==> src/rtl/proc_trace_checker.sv <==
// Expected-vector result checker for processor bring-up: compares NUM_CH observed
// buses per sample against a loaded vector memory, counting and recording mismatches.

module proc_trace_lane #(
    parameter int DATA_W = 32
) (
    input  logic [DATA_W-1:0] obs,
    input  logic [DATA_W-1:0] exp_val,
    input  logic              mask,
    output logic              mis
);
    // Case-inequality so X/Z on an observed bus is flagged in simulation.
    assign mis = mask & (obs !== exp_val);
endmodule

==> config.mk <==
export PLATFORM = ihp-sg13g2
export DESIGN_NAME = proc_trace_lane
export DESIGN_NICKNAME = d
export VERILOG_FILES = /design/src/rtl/proc_trace_checker.sv
export SDC_FILE = /design/constraint.sdc
export NUM_CORES = 1
export LEC_CHECK = 0
export ABC_AREA = 1
export BUFFER_PORTS_ARGS = -buffer_cell sg13g2_buf_2
export CAP_MARGIN = 20
export CORE_AREA = 35 35 98 101
export DETAILED_ROUTE_END_ITERATION = 8
export DIE_AREA = 0 0 133 136
export GPL_TIMING_DRIVEN = 0
export PLACE_DENSITY = 0.51
export SLEW_MARGIN = 10
export SYNTH_ARGS = -nofsm -noshare
export SYNTH_HDL_FRONTEND = slang
export SYNTH_SLANG_ARGS = --single-unit
==> constraint.sdc <==
create_clock -name vclk -period 0.8
set_input_delay 0.12 -clock vclk [all_inputs]
set_output_delay 0.12 -clock vclk [all_outputs]
set_load 0.005 [all_outputs]
==> run summary, run 1 <==
===========================================================================================
Number of design-rule violations left by the first detailed-router iteration .           20
Total routing resource utilization after global routing ......................      0.02817
Max-cap check violation count ................................................            0
Worst path arrival time ......................................................       690 ps
Maximum number of pins on one net before global-route repair .................            3
Worst hold path class ........................................................ primary input to output pin
Via total after detailed routing .............................................          573
Post-layout net count ........................................................          209
Final critical path time including I/O delays and setup ......................     812.0 ps
F_max ........................................................................     1232 MHz
Seq_cells ....................................................................            0
Most common cell on crit path ................................................       nor2_2
Crit Path Max Fanout .........................................................            2
Share of layout cells above drive strength 1 .................................       0.6690
Number of global-route vias before repair ....................................          650
Crit. End Element ............................................................   output pin
Flip-flop and latch power ....................................................         0 uW
Worst Tran Pin Value .........................................................     94.82 ps
Worst max-slew margin expressed relative to the limit ........................       0.9622
Warnings, synthesis ..........................................................            0
Worst Setup Start Kind ....................................................... primary input
Hold endpoint ................................................................          mis
Number of clock-tree buffers in the layout ...................................            0
Die outline area .............................................................   18090 um^2
Die W ........................................................................       133 um
Die Span Y ...................................................................       136 um
Crit path max-delay family ................................................... simple AND/OR/NAND/NOR gates
Antenna Nets Post-Route ......................................................            0
Layout Cells excl Fill .......................................................          142
Metal4 wire len ..............................................................        16 um
Count of input and output buffers ............................................           66
Data required time of the worst path .........................................       680 ps
Largest cells by area after synthesis ........................................ xnor2_1 51%, nand2_1 16%, nor2_1 10%
Combinational power share ....................................................        1.000
Fraction of power spent switching nets .......................................       0.3704
Internal .....................................................................     171.7 uW
Delay of the slowest cell on the worst path ..................................        90 ps
Final hold violations ........................................................            0
Total nets after synthesis ...................................................          141
Hold_buf cts .................................................................            0
IO Pins ......................................................................           66
Area share of the largest cell type after synthesis ..........................       0.5114
Initial antenna violation count ..............................................            0
Pwr/cell area ................................................................ 178.7 nW/um^2
Violated checks .............................................................. negative setup slack
Unrepaired setup endpoints after global routing ..............................         true
Static leakage ...............................................................    0.1483 uW
Post-place instance area .....................................................    1393 um^2
Max-fanout violation count ...................................................            0
Share of synthesized area occupied by flip-flops and latches .................            0
Cell count after synthesis ...................................................           76
Per-cell routed wire length ..................................................     28.97 um
Startpoint-to-endpoint class of the critical path ............................ primary input to output pin
Routed wire length on Metal3 .................................................      1697 um
Total Routed Length ..........................................................      4114 um
Routability congestion estimate from global placement ........................       0.5776
Worst vdd rail ir drop .......................................................     2.340 mV
CP max stage cell ............................................................        buf_2
Post-Synthesis Cell Area .....................................................   794.7 um^2
Tapcells .....................................................................            0
Final worst slack ............................................................    -12.02 ps
Post-synthesis cell type with the largest combined area ......................      xnor2_1
Area of the core .............................................................    3803 um^2
Grt ovf ......................................................................            0
Top pwr grp .................................................................. combinational cells
Top Metal Used ...............................................................       Metal4
Number of detailed-route iterations in the first pass ........................            4
Count of unique library cells instantiated by Yosys ..........................           10
Mean number of vias per cell .................................................        4.035
Critical path, cell by cell .................................................. buf_8, nor2b_2, nor2_2, nand2_2, nor2_2, nand2_2, nor2_2, a21oi_2, buf_2
Aggregate negative setup slack ...............................................    -12.02 ps
Post-route cell area .........................................................    1528 um^2
Outcome ...................................................................... complete, but fails checks
Placement row count ..........................................................           16
Effective utilization at floorplan ...........................................       0.2090
Number of cells in the design after placement ................................          142
Crit share post-route ........................................................        1.015
Worst hold path depth ........................................................            4
Sum of routed wire segments on Metal2 ........................................      2400 um
Synthesized area per cell ....................................................   10.46 um^2
Diode insertion count for antenna repair .....................................            0
Post-CTS Repair Setup Buffers ................................................            0
Beginning of the worst hold path .............................................         mask
Area of all sequential standard cells ........................................       0 um^2
Net load switching power .....................................................     101.1 uW
HPWL after detailed placement ................................................      3889 um
Count of endpoints failing setup in the final report .........................            1
Combinational power ..........................................................       273 uW
Crit path buffers/inverters ..................................................            2
Final routed DRC violation total .............................................            0
Area growth syn-to-layout ....................................................       92.24%
Global-route wire length before repair .......................................      5284 um
Sequential power share .......................................................            0
Final number of max-transition violations ....................................            0
===========================================================================================
[per-layer routing]
metal | vias to the layer above | track usage
Metal1 | 356 | -
Metal2 | 215 | 0.07099
Metal3 | 2 | 0.04475
Metal4 | 0 | 0
Metal5 | - | 0
[cell families after synthesis]
kind of cell | after synthesis | synth area share
xor gates and xnor gates | 28 | 0.5114
and+or+nand+nor | 40 | 0.4155
buffers and inverters | 6 | 0.04338
AOI/OAI and AO/OA | 2 | 0.02968
[tightest hold or removal path, cell delays in order]
cell,delay [ps]
buf_2,60
inv_1,40
a21oi_2,30
buf_2,80
[stage by stage]
step                setup slack (ps)  hold WS [ps]  total power, uW  utilization
detailed placement            -15.33         436.8            236.9       0.3664
global route                  -72.79         450.2            299.0       0.4017
finish                        -12.02         435.4            273.0       0.4017
floorplan                      183.8         295.3            106.7            -
global placement              -7.327         435.3            230.9       0.3664
CTS                           -9.556         438.0            238.2       0.3674
[power groups by stage]
stage | logic [uW] | registers [uW] | clock network, uW
after floorplan | 107 | 0 | 0
after global placement | 231 | 0 | 0
after detailed placement | 237 | 0 | 0
after CTS | 238 | 0 | 0
after global routing | 299 | 0 | 0
[timing repair]
action | 4_1_cts | 5_1_grt
pin swaps | 2 | 16
endpoints found under the setup margin | 1 | 1
resized for setup | 1 | 21
[worst max-delay path by stage]
stage / startpoint / cells past startpoint / slack [ps] / to
2_1_floorplan: obs[4] / 6 / 180 / mis
3_3_place_gp: obs[4] / 8 / -7 / mis
3_5_place_dp: obs[4] / 8 / -20 / mis
4_1_cts: obs[25] / 9 / -10 / mis
5_1_grt: obs[25] / 9 / -70 / mis
6_report: obs[25] / 9 / -10 / mis
[cell usage after synthesis (all sizes together)]
master,n
nor2b,2
nor2,18
a21oi,2
xnor2,28
nand2,20
inv,6
[layout make-up]
| cell class | count | area [um^2] |
|---|---|---|
| Multi-Input combinational cell | 70 | 820.1 |
| Inverter | 6 | 36.29 |
| Timing Repair Buffer | 66 | 671.3 |
| Fill cell | 275 | 2275 |
[layout by cell type (no fill, tap or decap)]
cell type / netlist / layout
buf_8: 0 / 5
nand2_1: 17 / 12
inv_1: 5 / 4
nor2_2: 7 / 15
inv_2: 1 / 2
a21oi_2: 1 / 2
nand2_2: 3 / 8
xnor2_1: 28 / 28
nor2_1: 11 / 3
nor2b_2: 0 / 2
buf_2: 0 / 61
Power figures use the tool's default switching activity.
==> run 2: changes to the inputs <==
- CORE_AREA: 35 35 98 101 -> 18 18 81 84
- DIE_AREA: 0 0 133 136 -> 0 0 99 102
==> run 2 against run 1 <==
Against the previous run:
- the run still ends with negative setup slack unresolved
- critical endpoint unchanged
- hold slack lost 5.3 ps
- cell area down 3.3%
- global-route usage grew 0.68 points
==> run summary, run 2 (synthesized netlist as in run 1, its figures left out) <==
===========================================================================================
Per-cell routed wire length ..................................................     19.25 um
Total Routed Length ..........................................................      2733 um
Die W ........................................................................        99 um
Combinational power share ....................................................        0.999
Area growth syn-to-layout ....................................................       85.84%
Total routing resource utilization after global routing ......................      0.03494
Fraction of power spent switching nets .......................................       0.3672
Leading cell type in the layout, fill and taps excluded ......................        buf_2
Final worst slack ............................................................    -2.843 ps
Max-fanout violation count ...................................................            0
Crit Path Max Fanout .........................................................            2
HPWL after detailed placement ................................................      2596 um
Count of input and output buffers ............................................           66
Via total after detailed routing .............................................          566
Antenna Nets Post-Route ......................................................            0
Pre-CTS setup slack ..........................................................    -14.65 ps
Post-CTS Repair Setup Buffers ................................................            0
Final critical path time including I/O delays and setup ......................     802.8 ps
Worst max-slew margin expressed relative to the limit ........................       0.9653
Worst path arrival time ......................................................       680 ps
Max-cap check violation count ................................................            0
PnR Total Power ..............................................................     256.0 uW
Worst Setup Start Kind ....................................................... primary input
Post-place instance area .....................................................    1393 um^2
Hold_buf cts .................................................................            0
Routability congestion estimate from global placement ........................       0.5604
Pwr/cell area ................................................................ 173.3 nW/um^2
F_max ........................................................................     1246 MHz
IO Pins ......................................................................           66
Aggregate negative setup slack ...............................................    -2.843 ps
Area of all sequential standard cells ........................................       0 um^2
Worst vdd rail ir drop .......................................................    0.5625 mV
Static leakage ...............................................................    0.1658 uW
Mean number of vias per cell .................................................        3.986
Combinational power ..........................................................       256 uW
Seq_cells ....................................................................            0
Number of design-rule violations left by the first detailed-router iteration .           11
Placement row count ..........................................................           17
Filler Cell Count ............................................................          287
Number of clock-tree buffers in the layout ...................................            0
Post-layout net count ........................................................          209
Final number of max-transition violations ....................................            0
Final routed DRC violation total .............................................            0
Share of layout cells above drive strength 1 .................................       0.6197
Post-route cell area .........................................................    1477 um^2
Effective utilization at floorplan ...........................................       0.1982
Count of endpoints failing setup in the final report .........................            1
Worst Tran Pin Value .........................................................     86.89 ps
Die Span Y ...................................................................       102 um
Crit. End Element ............................................................   output pin
Tapcells .....................................................................            0
Data required time of the worst path .........................................       680 ps
Internal .....................................................................     161.8 uW
Crit share post-route ........................................................        1.004
Global-route wire length before repair .......................................      3924 um
Unrepaired setup endpoints after global routing ..............................         true
Final hold violations ........................................................            0
Flip-flop and latch power ....................................................         0 uW
Grt ovf ......................................................................            0
Net load switching power .....................................................     94.00 uW
Number of detailed-route iterations in the first pass ........................            4
Startpoint-to-endpoint class of the critical path ............................ primary input to output pin
Commonest cells after routing, fill and taps aside ........................... 63 x buf_2, 28 x xnor2_1, 14 x nand2_1
Violated checks .............................................................. negative setup slack
Worst hold path class ........................................................ primary input to output pin
Die outline area .............................................................   10100 um^2
Maximum number of pins on one net before global-route repair .................            3
Sequential power share .......................................................            0
Number of global-route vias before repair ....................................          623
Initial antenna violation count ..............................................            0
Outcome ...................................................................... complete, but fails checks
Diode insertion count for antenna repair .....................................            0
Top pwr grp .................................................................. combinational cells
Area of the core .............................................................    4010 um^2
===========================================================================================
run 2: cell types whose count changed in the layout (fill, tap and decap cells not counted), moves of 2 or more:
cell	delta
buf_8	-2
buf_2	+2
nor2_1	+4
nand2_1	+2
nand2_2	-2
nor2_2	-4
run 2: critical path, stage by stage:
cell	delay [ps]
buf_8	60
nor2b_2	80
nor2_2	60
nand2_2	60
nor2_2	60
nand2_2	50
nor2_2	60
a21oi_2	50
buf_2	80
run 2: repair_timing:
action / in CTS / in global routing
gates resized for setup: 6 / 8
pin swaps: 2 / 11
gates cloned: 0 / 0
hold endpoints to repair: 0 / 0
setup endpoints to repair: 1 / 1
run 2: power groups by stage:
stage	sequential, uW	combinational [uW]	clock, uW
2_1_floorplan	0	107	0
3_3_place_gp	0	230	0
3_5_place_dp	0	235	0
4_1_cts	0	243	0
5_1_grt	0	280	0
run 2: final timing paths:
path / slack, ps / end / cells after the start / start
worst max-delay path: -3 / mis / 9 / exp_val[25]
worst min-delay path: 430 / mis / 4 / mask
run 2: per-layer routing:
layer   GRT usage  vias to the layer above  wire (um)
Metal1          -                      356          -
Metal2    0.09403                      210       1704
Metal3    0.05017                        0       1028
Metal4          0                        0          0
Metal5          0                        -          0
run 2: layout make-up:
cell class / count / area (um^2) / share of cell area
inverters: 6 / 39.92 / 0.02703
multi-input cells: 70 / 794.7 / 0.5381
repair buffers: 66 / 642.3 / 0.4349
run 2: per-stage QoR:
step | util | hold slack, ps | instances
after floorplan | - | 295.3 | 76
after global placement | 0.3475 | 429.0 | 142
after detailed placement | 0.3475 | 431.9 | 142
after CTS | 0.3557 | 433.0 | 142
after global routing | 0.3683 | 454.8 | 142
final | 0.3683 | 430.1 | 142
